[config.mk]
export PLATFORM = ihp-sg13g2
export DESIGN_NAME = load_unit_mc
export DESIGN_NICKNAME = d
export VERILOG_FILES = /design/src/rtl/load_unit_mc.sv
export SDC_FILE = /design/constraint.sdc
export NUM_CORES = 1
export LEC_CHECK = 0
export BUFFER_PORTS_ARGS = -buffer_cell sg13g2_buf_2
export CORE_MARGIN = 20
export CORE_UTILIZATION = 53
export CTS_CLUSTER_SIZE = 7
export DETAILED_ROUTE_END_ITERATION = 12
export PLACE_DENSITY = 0.86
export SYNTH_ARGS = -nofsm -noshare
export SYNTH_HDL_FRONTEND = slang
export SYNTH_SLANG_ARGS = --single-unit
export TNS_END_PERCENT = 10
[constraint.sdc]
create_clock -name clk -period 2.4 [get_ports clk]
set_clock_uncertainty 0.15 [all_clocks]
set_input_delay 0.24 -clock clk [delete_from_list [all_inputs] [get_ports clk]]
set_output_delay 0.24 -clock clk [all_outputs]
set_load 0.005 [all_outputs]
[src/rtl/load_unit_mc.sv]
// load_unit_mc: multi-cycle byte/half/word load unit behind a valid/ready memory request channel.
// Define LOAD_TIMEOUT_EN to abort a request that sees no response within TIMEOUT_CYC cycles.
module load_unit_mc #(
    parameter int DATA_W      = 16,
    parameter int ADDR_W      = 16,
    parameter int TIMEOUT_CYC = 255
) (
    input  logic              clk,
    input  logic              rst_n,
    input  logic              start,
    input  logic [ADDR_W-1:0] addr_in,
    input  logic [1:0]        size,
    input  logic              sign_ext,
    output logic              busy,
    output logic              done,
    output logic [DATA_W-1:0] out,
    output logic              err,
    output logic              mem_req_valid,
    input  logic              mem_req_ready,
    output logic [ADDR_W-1:0] mem_addr,
    input  logic              mem_rsp_valid,
    input  logic [DATA_W-1:0] mem_rsp_data
);
    localparam int LANE_W = $clog2(DATA_W / 8);

    localparam logic [1:0] S_IDLE = 2'd0;
    localparam logic [1:0] S_REQ  = 2'd1;
    localparam logic [1:0] S_WAIT = 2'd2;
    localparam logic [1:0] S_DONE = 2'd3;

    if (DATA_W < 16 || (DATA_W & (DATA_W - 1)) != 0 || TIMEOUT_CYC < 1) begin : g_bad_params
        $error("load_unit_mc: unsupported parameter set");
    end

    // Access is illegal for the reserved size or when the field is not naturally aligned.
    function automatic logic f_illegal(input logic [1:0] sz, input logic [LANE_W-1:0] lane);
        logic bad;
        case (sz)
            2'b00:   bad = 1'b0;
            2'b01:   bad = lane[0];
            2'b10:   bad = (lane != {LANE_W{1'b0}});
            default: bad = 1'b1;
        endcase
        return bad;
    endfunction

    function automatic logic [DATA_W-1:0] f_extract(input logic [DATA_W-1:0] data,
                                                     input logic [LANE_W-1:0] lane,
                                                     input logic [1:0]        sz,
                                                     input logic              sx);
        logic [DATA_W-1:0] shifted;
        logic [DATA_W-1:0] res;
        shifted = data >> {lane, 3'b000};
        case (sz)
            2'b00: begin
                res       = {DATA_W{sx & shifted[7]}};
                res[7:0]  = shifted[7:0];
            end
            2'b01: begin
                res       = {DATA_W{sx & shifted[15]}};
                res[15:0] = shifted[15:0];
            end
            default: res = data;
        endcase
        return res;
    endfunction

    logic [1:0]        r_state;
    logic [ADDR_W-1:0] r_addr;
    logic [LANE_W-1:0] r_lane;
    logic [1:0]        r_size;
    logic              r_sign;
    logic [DATA_W-1:0] r_out;
    logic              r_err;
    logic              r_done;

    logic [1:0]        w_next_state;
    logic              w_take;
    logic              w_fail;
    logic              w_illegal_in;
    logic [DATA_W-1:0] w_extract;

    assign w_illegal_in = f_illegal(size, addr_in[LANE_W-1:0]);
    assign w_extract    = f_extract(mem_rsp_data, r_lane, r_size, r_sign);

`ifdef LOAD_TIMEOUT_EN
    localparam int CNT_W = ($clog2(TIMEOUT_CYC + 1) > 8) ? $clog2(TIMEOUT_CYC + 1) : 8;

    logic [CNT_W-1:0] r_cnt;
    logic             w_timeout;

    assign w_timeout = (r_cnt == CNT_W'(TIMEOUT_CYC));

    // Wait counter: zero outside REQ/WAIT, so it starts at zero on entry to REQ.
    always_ff @(posedge clk or negedge rst_n) begin
        if (!rst_n) begin
            r_cnt <= {CNT_W{1'b0}};
        end else if (r_state == S_REQ || r_state == S_WAIT) begin
            r_cnt <= r_cnt + {{(CNT_W-1){1'b0}}, 1'b1};
        end else begin
            r_cnt <= {CNT_W{1'b0}};
        end
    end
`endif

    // Next-state decode plus the take-data / fail qualifiers for the result registers.
    always_comb begin
        w_next_state = r_state;
        w_take       = 1'b0;
        w_fail       = 1'b0;
        case (r_state)
            S_IDLE: begin
                if (start) begin
                    if (w_illegal_in) begin
                        w_next_state = S_DONE;
                        w_fail       = 1'b1;
                    end else begin
                        w_next_state = S_REQ;
                    end
                end else begin
                    w_next_state = S_IDLE;
                end
            end
            S_REQ: begin
`ifdef LOAD_TIMEOUT_EN
                if (w_timeout) begin
                    w_next_state = S_DONE;
                    w_fail       = 1'b1;
                end else if (mem_req_ready) begin
                    w_next_state = S_WAIT;
                end else begin
                    w_next_state = S_REQ;
                end
`else
                if (mem_req_ready) begin
                    w_next_state = S_WAIT;
                end else begin
                    w_next_state = S_REQ;
                end
`endif
            end
            S_WAIT: begin
                // A response in the expiry cycle still wins over the timeout.
                if (mem_rsp_valid) begin
                    w_next_state = S_DONE;
                    w_take       = 1'b1;
`ifdef LOAD_TIMEOUT_EN
                end else if (w_timeout) begin
                    w_next_state = S_DONE;
                    w_fail       = 1'b1;
`endif
                end else begin
                    w_next_state = S_WAIT;
                end
            end
            S_DONE:  w_next_state = S_IDLE;
            default: w_next_state = S_IDLE;
        endcase
    end

    // State, captured request fields and the registered result/done outputs.
    always_ff @(posedge clk or negedge rst_n) begin
        if (!rst_n) begin
            r_state <= S_IDLE;
            r_addr  <= {ADDR_W{1'b0}};
            r_lane  <= {LANE_W{1'b0}};
            r_size  <= 2'b00;
            r_sign  <= 1'b0;
            r_out   <= {DATA_W{1'b0}};
            r_err   <= 1'b0;
            r_done  <= 1'b0;
        end else begin
            r_state <= w_next_state;
            r_done  <= (w_next_state == S_DONE);
            if (r_state == S_IDLE && start) begin
                r_addr <= {addr_in[ADDR_W-1:LANE_W], {LANE_W{1'b0}}};
                r_lane <= addr_in[LANE_W-1:0];
                r_size <= size;
                r_sign <= sign_ext;
            end
            if (w_take) begin
                r_out <= w_extract;
                r_err <= 1'b0;
            end else if (w_fail) begin
                r_out <= {DATA_W{1'b0}};
                r_err <= 1'b1;
            end
        end
    end

    assign busy          = (r_state != S_IDLE);
    assign mem_req_valid = (r_state == S_REQ);
    assign mem_addr      = r_addr;
    assign done          = r_done;
    assign out           = r_out;
    assign err           = r_err;

endmodule

==> impl_metrics.tcl, run 1 <==
set metrics [dict create \
    status "finished clean" \
    slowest_stage "buf_1" \
    worst_r2r_startpoint "r_state[1]$_DFF_PN0_" \
    grt-ovfl-total 0 \
    regToRegSetupSlack_ns 1.06 \
    max-vdd-ir-drop_v 0.00369 \
    cpLargestDelayFamily "buffers and inverters" \
    n_antenna_cell 0 \
    avgRoutedWirePerCell_um 26.2 \
    vias 1323 \
    ys_seq_elements 39 \
    portBuffers 74 \
    hold_start "addr_in[8]" \
    cp_cell_sequence "or2_1 > or2_1 > nor2_2 > buf_1 > buf_1 > o21ai_1" \
    start_util 0.580 \
    path_clk_slew_ns 0.04 \
    drive_gt1_frac 0.347 \
    synth_ff_type "dfrbpq_1" \
    grtUsageTotal 0.0656 \
    grt_pass1_wl_mm 9.73 \
    stdcell_area_um2 4030 \
    grt_pass1_vias 1476 \
    worst-path-buf-inv 2 \
    drv_fanout 0 \
    areaGrowthSynthToFinish_pct 24.5 \
    gp_congestion 0.595 \
    grt_max_degree 9 \
    antenna_left 0 \
    synth_comb_area_leader "multiplexers" \
    route.detailed.drc 0 \
    fp-row-count 19 \
    slew-limit-headroom 0.882 \
    regToRegEndpoint "out[3]$_DFFE_PN0P_" \
    post-cts-setup-buffers 0 \
    taps 0 \
    period_share 0.558 \
    syn-num-nets 198 \
    die_w_um 118 \
    cts_tree "done" \
    maxCapViolCount 0 \
    dr.pass1.iters 4 \
    top_level_ports 76 \
    yosysWarnings 1 \
    rsz0062_at_grt "no" \
    dp_cells 235 \
    holdPathEnd "mem_addr[8]$_DFFE_PN0P_" \
    placed_cell_area_um2 3890 \
    cts_buffer_depth 2 \
    dp_hpwl_mm 5.30 \
    layout_min_cycle_time_ns 1.34 \
    antenna_found_initial 0 \
    slew_viol_final 0 \
    critPathArrivalTime_ns 1.28 \
    dieHeight_um 118 \
    avgSynthCellArea_um2 20.5 \
    worstMarginPinSlew_ns 0.296 \
    hold_viol_final 0 \
    cts-htree-levels 3 \
    holdPathStages 2 \
    hold_class "in -> reg" \
    ys_types 20 \
    worstSetupPathType "reg -> reg" \
    final_cell_mix "74 x buf_2, 39 x dfrbpq_1, 28 x o21ai_1, 28 x mux2_1, 25 x nand2_1" \
    worst_setup_path_end_kind "flip-flop" \
    max_freq_mhz 746 \
    leakage_nw 126 \
    cts-resized-gates 0 \
    critPathMaxFanout 8 \
    seq_area_frac_synth 0.590 \
    yosys.area_share.simple 0.0987 \
    synth_mux_area_frac 0.157 \
    tns_ns 0 \
    numCtsBuffers 9 \
    fin_nets 286 \
    coreArea_um2 5580 \
    setup_viol 0 \
    fin_cells 245 \
    synth_compound_area_frac 0.113 \
    worstSetupStartpointType "flip-flop" \
    synthesis.area_um2 3240 \
    drt_iter0_drc 48 \
    cts-hold-fix-buffers 0 \
    routed_wl_mm 6.41 \
    synth-xor-area-share 0 \
    power.density_nw_per_um2 594 \
    reg2reg_depth 6 \
    clk_latency_ns 0.22 \
    final_common_cell "buf_2" \
    max_stage_delay_ns 0.22 \
    cts_sinks 39 \
    crit_required_ns 2.34 \
    cts_root_buffer "buf_4" \
    syn_inst 158 \
    post_drt_via_cell_ratio 5.40 \
    dieArea_um2 14000 \
]
[area by class of cell]
type	instances	area (µm²)
inverter	2	10.9
clock inverter	1	5.44
sequential	39	1910
multi-input combinational	105	1190
timing repair buffer	88	773
fill	251	1550
tie	1	7.26
clock buffer	9	131
[metrics by stage]
| step | worst slack [ns] | hold slack, ns | utilization | power [W] |
|---|---|---|---|---|
| 2_1_floorplan | 1.36 | 0.130 | - | 0.00183 |
| 3_3_place_gp | 1.03 | 0.131 | 0.697 | 0.00212 |
| 3_5_place_dp | 1.01 | 0.135 | 0.697 | 0.00215 |
| 4_1_cts | 1.06 | 0.0485 | 0.722 | 0.00242 |
| 5_1_grt | 0.984 | 0.0389 | 0.722 | 0.00253 |
| 6_report | 1.06 | 0.0597 | 0.722 | 0.00240 |
[routing by layer]
layer | track usage | up-vias | part of all wire | routed length (µm)
Metal1 | - | 744 | - | -
Metal2 | 0.154 | 567 | 0.50 | 3180
Metal3 | 0.113 | 12 | 0.50 | 3190
Metal4 | 0 | 0 | 0.0061 | 39
Metal5 | 0 | - | 0 | 0
[worst max path at each step]
stage / startpoint / to / depth (start not counted)
2_1_floorplan: r_state[1]$_DFF_PN0_ / out[10]$_DFFE_PN0P_ / 6
3_3_place_gp: start / mem_addr[10]$_DFFE_PN0P_ / 6
3_5_place_dp: size[1] / out[1]$_DFFE_PN0P_ / 7
4_1_cts: r_state[1]$_DFF_PN0_ / mem_addr[15]$_DFFE_PN0P_ / 5
5_1_grt: r_state[1]$_DFF_PN0_ / out[1]$_DFFE_PN0P_ / 6
6_report: r_state[1]$_DFF_PN0_ / out[3]$_DFFE_PN0P_ / 6
[registers in the layout, summed over array words and instances (netlist names)]
register,flops
done,1
err,1
mem_addr,15
out,16
r_lane,1
r_sign,1
r_size,2
r_state,2
[cells by family after synthesis]
kind of cell           count (synthesis)
AND/OR/NAND/NOR                       40
buffers and inverters                 13
multiplexers                          28
AO/OA/AOI/OAI                         37
other                                  1
flip-flops                            39
[cells in the mapped netlist (2+ instances only)]
cell      count  area [µm²]
a21o_1        8         102
nand2_1      25         181
mux2_1       28         508
nor2b_1       3        27.2
nand3_1       2        18.1
and2_1        3        27.2
buf_1         5        36.3
inv_1         2        10.9
buf_2         3        27.2
buf_4         2        29.0
or2_1         2        18.1
nand2b_1      2        18.1
dfrbpq_1     39        1910
o21ai_1      28         254
[power by group]
group | internal (W) | switching, W | total (W)
clock network | 0.000138 | 0.000135 | 0.000274
logic | 0.000401 | 0.000303 | 0.000705
registers | 0.00132 | 0.000101 | 0.00142
(Power assumes the default switching activity.)
==> run 2: changes to the inputs <==
--- a/config.mk
+++ b/config.mk
@@ -7,10 +7,10 @@
 export LEC_CHECK = 0
 export BUFFER_PORTS_ARGS = -buffer_cell sg13g2_buf_2
 export CORE_MARGIN = 20
-export CORE_UTILIZATION = 53
+export CORE_UTILIZATION = 45
 export CTS_CLUSTER_SIZE = 7
 export DETAILED_ROUTE_END_ITERATION = 12
-export PLACE_DENSITY = 0.86
+export PLACE_DENSITY = 0.78
 export SYNTH_ARGS = -nofsm -noshare
 export SYNTH_HDL_FRONTEND = slang
 export SYNTH_SLANG_ARGS = --single-unit
==> constraint.sdc (replaced) <==
create_clock -name clk -period 1.1 [get_ports clk]
set_clock_uncertainty 0.15 [all_clocks]
set_input_delay 0.11 -clock clk [delete_from_list [all_inputs] [get_ports clk]]
set_output_delay 0.11 -clock clk [all_outputs]
set_load 0.005 [all_outputs]
==> impl_metrics.tcl, run 2 (synthesis results as in run 1) <==
set metrics [dict create \
    status "finished clean" \
    die_w_um 125 \
    max-vdd-ir-drop_v 0.00902 \
    tns_ns 0 \
    grt_pass1_wl_mm 10.7 \
    dr.pass1.iters 4 \
    worstSetupPathType "reg -> reg" \
    slew_viol_final 0 \
    antenna_found_initial 0 \
    finalCoreUtilization 0.675 \
    final_common_cell "buf_2" \
    critPathArrivalTime_ns 1.02 \
    vias 1448 \
    numCtsBuffers 9 \
    p_sw_w 0.00123 \
    power.density_nw_per_um2 1190 \
    fin_nets 318 \
    areaGrowthSynthToFinish_pct 39.9 \
    internal_power_w 0.00417 \
    dp_cells 243 \
    drv_fanout 0 \
    fin_cells 277 \
    grtUsageTotal 0.0643 \
    dieHeight_um 125 \
    crit_required_ns 1.06 \
    reg2reg_depth 5 \
    drive_gt1_frac 0.357 \
    route.detailed.drc 0 \
    worst_setup_path_end_kind "flip-flop" \
    metal3_usage 0.101 \
    dp_hpwl_mm 5.56 \
    hold_viol_final 0 \
    cts-htree-levels 3 \
    cts_tree "done" \
    portBuffers 74 \
    grt_max_degree 9 \
    fp-row-count 21 \
    seqPwrFrac 0.575 \
    combPwrFrac 0.315 \
    cts_buffer_depth 2 \
    rsz0062_at_grt "yes" \
    dieArea_um2 15600 \
    grtUsagemetal2 0.164 \
    worstMarginPinSlew_ns 0.168 \
    cts_sinks 39 \
    gr-max-usage-layer "Metal2" \
    holdPathStages 4 \
    grtUsagemetal4 0 \
    top_level_ports 76 \
    p_clk_frac 0.110 \
    cts_root_buffer "buf_4" \
    switching_share 0.227 \
    grt_pass1_vias 1511 \
    clk_latency_ns 0.22 \
    antenna_left 0 \
    critPathMaxFanout 5 \
    hold_class "in -> reg" \
    gp_congestion 0.574 \
    setup_viol 0 \
    grt-ovfl-total 0 \
    leakage_nw 173 \
    slew-limit-headroom 0.933 \
    taps 0 \
    post_drt_via_cell_ratio 5.23 \
    period_share 0.961 \
    drt_iter0_drc 86 \
    avgRoutedWirePerCell_um 26.2 \
    largest_reg_flops 16 \
    max_freq_mhz 946 \
    layout_min_cycle_time_ns 1.06 \
    n_antenna_cell 0 \
    start_util 0.483 \
    final_cell_mix "83 x buf_2, 39 x dfrbpq_1, 28 x o21ai_1, 28 x mux2_1, 25 x nand2_1" \
    maxCapViolCount 0 \
    fillCellCount 313 \
    routed_wl_mm 7.26 \
    worstSetupStartpointType "flip-flop" \
    coreArea_um2 6710 \
    path_clk_slew_ns 0.04 \
]
[run 2: worst max-delay path: stages, from the launching register on]
cell and delay, ns:
dfrbpq_1 0.20, or2_1 0.09, or2_1 0.11, buf_4 0.13
buf_2 0.10, mux2_1 0.16
[run 2: layer usage]
layer	vias to the layer above	wire, µm
Metal1	805	-
Metal2	626	3910
Metal3	17	3260
Metal4	0	85
Metal5	-	0
[run 2: final timing paths]
check | endpoint | slack (ns) | start
max | mem_addr[3]$_DFFE_PN0P_ | 0.04 | r_state[0]$_DFF_PN0_
min reg2reg | out[1]$_DFFE_PN0P_ | 0.15 | out[1]$_DFFE_PN0P_
max reg2reg | mem_addr[3]$_DFFE_PN0P_ | 0.04 | r_state[0]$_DFF_PN0_
min in group asynchronous | mem_addr[6]$_DFFE_PN0P_ | 0.08 | rst_n
min | out[8]$_DFFE_PN0P_ | 0.01 | mem_rsp_data[8]
max in group asynchronous | mem_addr[14]$_DFFE_PN0P_ | 0.54 | rst_n
[run 2: cell type report]
type,instances,area [µm²],area share
Clock inverter,1,5.44,0.00120
Clock buffer,9,131,0.0289
Multi-Input combinational cell,105,1200,0.265
Inverter,2,10.9,0.00240
Timing Repair Buffer,120,1260,0.279
Tie cell,1,7.26,0.00160
Sequential cell,39,1910,0.422
[run 2: what timing repair did]
| item | 4_1_cts | 5_1_grt |
|---|---|---|
| resized for setup | 0 | 5 |
| endpoints found under the hold margin | 21 | 3 |
| hold buffers | 20 | 3 |
| setup buffers | 1 | 0 |
| endpoints found under the setup margin | 1 | 17 |
[run 2: power groups by stage]
stage,Combinational (W),Sequential (W),Clock [W]
6_report,0.00170,0.00310,0.000593
5_1_grt,0.00186,0.00317,0.000670
4_1_cts,0.00168,0.00311,0.000615
3_5_place_dp,0.00162,0.00313,0
3_3_place_gp,0.00159,0.00312,0
2_1_floorplan,0.000903,0.00309,0
[run 2: stage by stage]
stage               power, W  hold slack, ns  worst slack [ns]  area [µm²]
global placement     0.00471           0.131            0.0389        3990
CTS                  0.00540         0.00481           0.00664        4460
global route         0.00569         0.00536           -0.0118        4530
finish               0.00540          0.0109            0.0427        4530
floorplan            0.00399          0.0570            0.0580        3240
detailed placement   0.00475           0.137            0.0146        3990
==> run 3: changes to the inputs <==
--- a/config.mk
+++ b/config.mk
@@ -7,10 +7,10 @@
 export LEC_CHECK = 0
 export BUFFER_PORTS_ARGS = -buffer_cell sg13g2_buf_2
 export CORE_MARGIN = 20
-export CORE_UTILIZATION = 45
+export CORE_UTILIZATION = 40
 export CTS_CLUSTER_SIZE = 7
 export DETAILED_ROUTE_END_ITERATION = 12
-export PLACE_DENSITY = 0.78
+export PLACE_DENSITY = 0.7
 export SYNTH_ARGS = -nofsm -noshare
 export SYNTH_HDL_FRONTEND = slang
 export SYNTH_SLANG_ARGS = --single-unit
==> impl_metrics.tcl, run 3 (synthesis results as in run 1) <==
set metrics [dict create \
    fillCellCount 410 \
    grt_pass1_vias 1593 \
    final_common_cell "buf_2" \
    leakage_nw 235 \
    cp_common_cell "o21ai_1" \
    worstSetupStartpointType "input pin" \
    fin_hold_ws_ns 0.0178 \
    dieHeight_um 130 \
    post_drt_via_cell_ratio 5.21 \
    max_freq_mhz 938 \
    drt_iter0_drc 53 \
    top_level_ports 76 \
    regToRegSetupSlack_ns 0.05 \
    avgRoutedWirePerCell_um 26.0 \
    worst-path-buf-inv 3 \
    routed_wl_mm 7.36 \
    period_share 0.969 \
    grtUsageTotal 0.0586 \
    seq_area_um2 1910 \
    areaGrowthSynthToFinish_pct 42.2 \
    cp-startpoint "size[0]" \
    worstSetupPathType "in -> reg" \
    multiInputGateArea_um2 1200 \
    power.density_nw_per_um2 1180 \
    dieArea_um2 16900 \
    max_stage_delay_ns 0.37 \
    grt_max_degree 9 \
    maxCapViolCount 0 \
    antenna_left 0 \
    cts_root_buffer "buf_4" \
    slew-limit-headroom 0.914 \
    cp_num_cells 7 \
    slowest_stage "dlygate4sd3_1" \
    grt-ovfl-total 0 \
    n_antenna_cell 0 \
    worstMarginPinSlew_ns 0.214 \
    hold_class "in -> reg" \
    cts_sinks 39 \
    critPathMaxFanout 8 \
    crit_required_ns 1.04 \
    cts_buffer_depth 2 \
    max-vdd-ir-drop_v 0.0126 \
    vias 1475 \
    regToRegEndpoint "mem_addr[6]$_DFFE_PN0P_" \
    worst_setup_path_end_kind "flip-flop" \
    numCtsBuffers 9 \
    start_util 0.415 \
    crit_end "out[2]$_DFFE_PN0P_" \
    rsz0062_at_grt "no" \
    layout_min_cycle_time_ns 1.07 \
    gp_congestion 0.616 \
    clk_latency_ns 0.22 \
    critPathArrivalTime_ns 1.01 \
    route.detailed.drc 0 \
    hold_viol_final 0 \
    grt_pass1_wl_mm 10.6 \
    finalPower_w 0.00544 \
    largest_reg_flops 16 \
    dr.pass1.iters 3 \
    path_clk_slew_ns 0.04 \
    worst_r2r_startpoint "r_state[1]$_DFF_PN0_" \
    hold_start "mem_rsp_data[0]" \
    slew_viol_final 0 \
    dp_hpwl_mm 5.68 \
    reg2reg_depth 5 \
    portBuffers 74 \
    final_cell_mix "84 x buf_2, 39 x dfrbpq_1, 28 x o21ai_1, 28 x mux2_1" \
    coreArea_um2 7800 \
    cpLargestDelayFamily "buffers and inverters" \
    tns_ns 0 \
    fin_nets 324 \
    setup_viol 0 \
    status "finished clean" \
    cts_tree "done" \
    die_w_um 130 \
    fp-row-count 23 \
    taps 0 \
    drive_gt1_frac 0.357 \
    cp_cell_sequence "dlygate4sd3_1 > buf_2 > o21ai_1 > and2_2 > nor2_2 > buf_8 > o21ai_1" \
    antenna_found_initial 0 \
    drv_fanout 0 \
    cts-htree-levels 3 \
]
-- run 3: cell count changes in the layout (fill, tap and decap cells not counted) --
cell           delta
buf_1             +3
dlygate4sd3_1     +2
and2_1            -1
and2_2            +1
buf_2             +1
buf_4             -1
buf_8             +1
-- run 3: per-stage QoR --
step	cell area, µm²	std cells	setup WS, ns	utilization
4_1_cts	4500	277	0.000187	0.577
2_1_floorplan	3240	158	0.0580	-
5_1_grt	4600	283	0.00372	0.590
3_3_place_gp	3990	244	0.0420	0.512
6_report	4600	283	0.0345	0.590
3_5_place_dp	3990	244	0.0126	0.512
-- run 3: per-layer routing --
layer	up-vias	share of wire	GRT usage	wire length, µm
Metal2	651	0.51	0.132	3740
Metal5	-	0	0	0
Metal1	818	-	-	-
Metal4	0	0.0033	0	24
Metal3	6	0.49	0.106	3600
-- run 3: report_power, final --
part / switching [W] / total [W] / internal [W]
clock: 0.000302 / 0.000604 / 0.000302
combinational: 0.000699 / 0.00172 / 0.00102
sequential: 0.000240 / 0.00311 / 0.00287
-- run 3: how the worst min path moves through the flow --
stage | cells after the start | slack (ns) | endpoint
after global placement | 2 | 0.13 | out[2]$_DFFE_PN0P_
after detailed placement | 2 | 0.14 | out[5]$_DFFE_PN0P_
after global routing | 4 | 0.006 | out[4]$_DFFE_PN0P_
final | 4 | 0.02 | out[0]$_DFFE_PN0P_
after floorplan | 0 | 0.06 | done$_DFF_PN0_
after CTS | 4 | 0.002 | out[3]$_DFFE_PN0P_
-- run 3: repair_timing --
action                     in CTS  in global routing
hold endpoints to repair       25                  2
setup buffers                   0                  4
gates resized for setup         0                  9
hold buffers                   23                  2
setup endpoints to repair       0                 28
-- run 3: final cells by class --
cell class | instances | area share
flip-flops and latches | 39 | 0.415
multi-input cells | 105 | 0.261
repair buffers | 126 | 0.290
tie cells | 1 | 0.00158
inverters | 2 | 0.00237
clock inverters | 1 | 0.00118
clock buffers | 9 | 0.0284
-- run 3: tightest hold or removal path, cell delays in order --
cell and delay, ns:
buf_2 0.06, mux2_1 0.11, nand2_1 0.04, o21ai_1 0.04
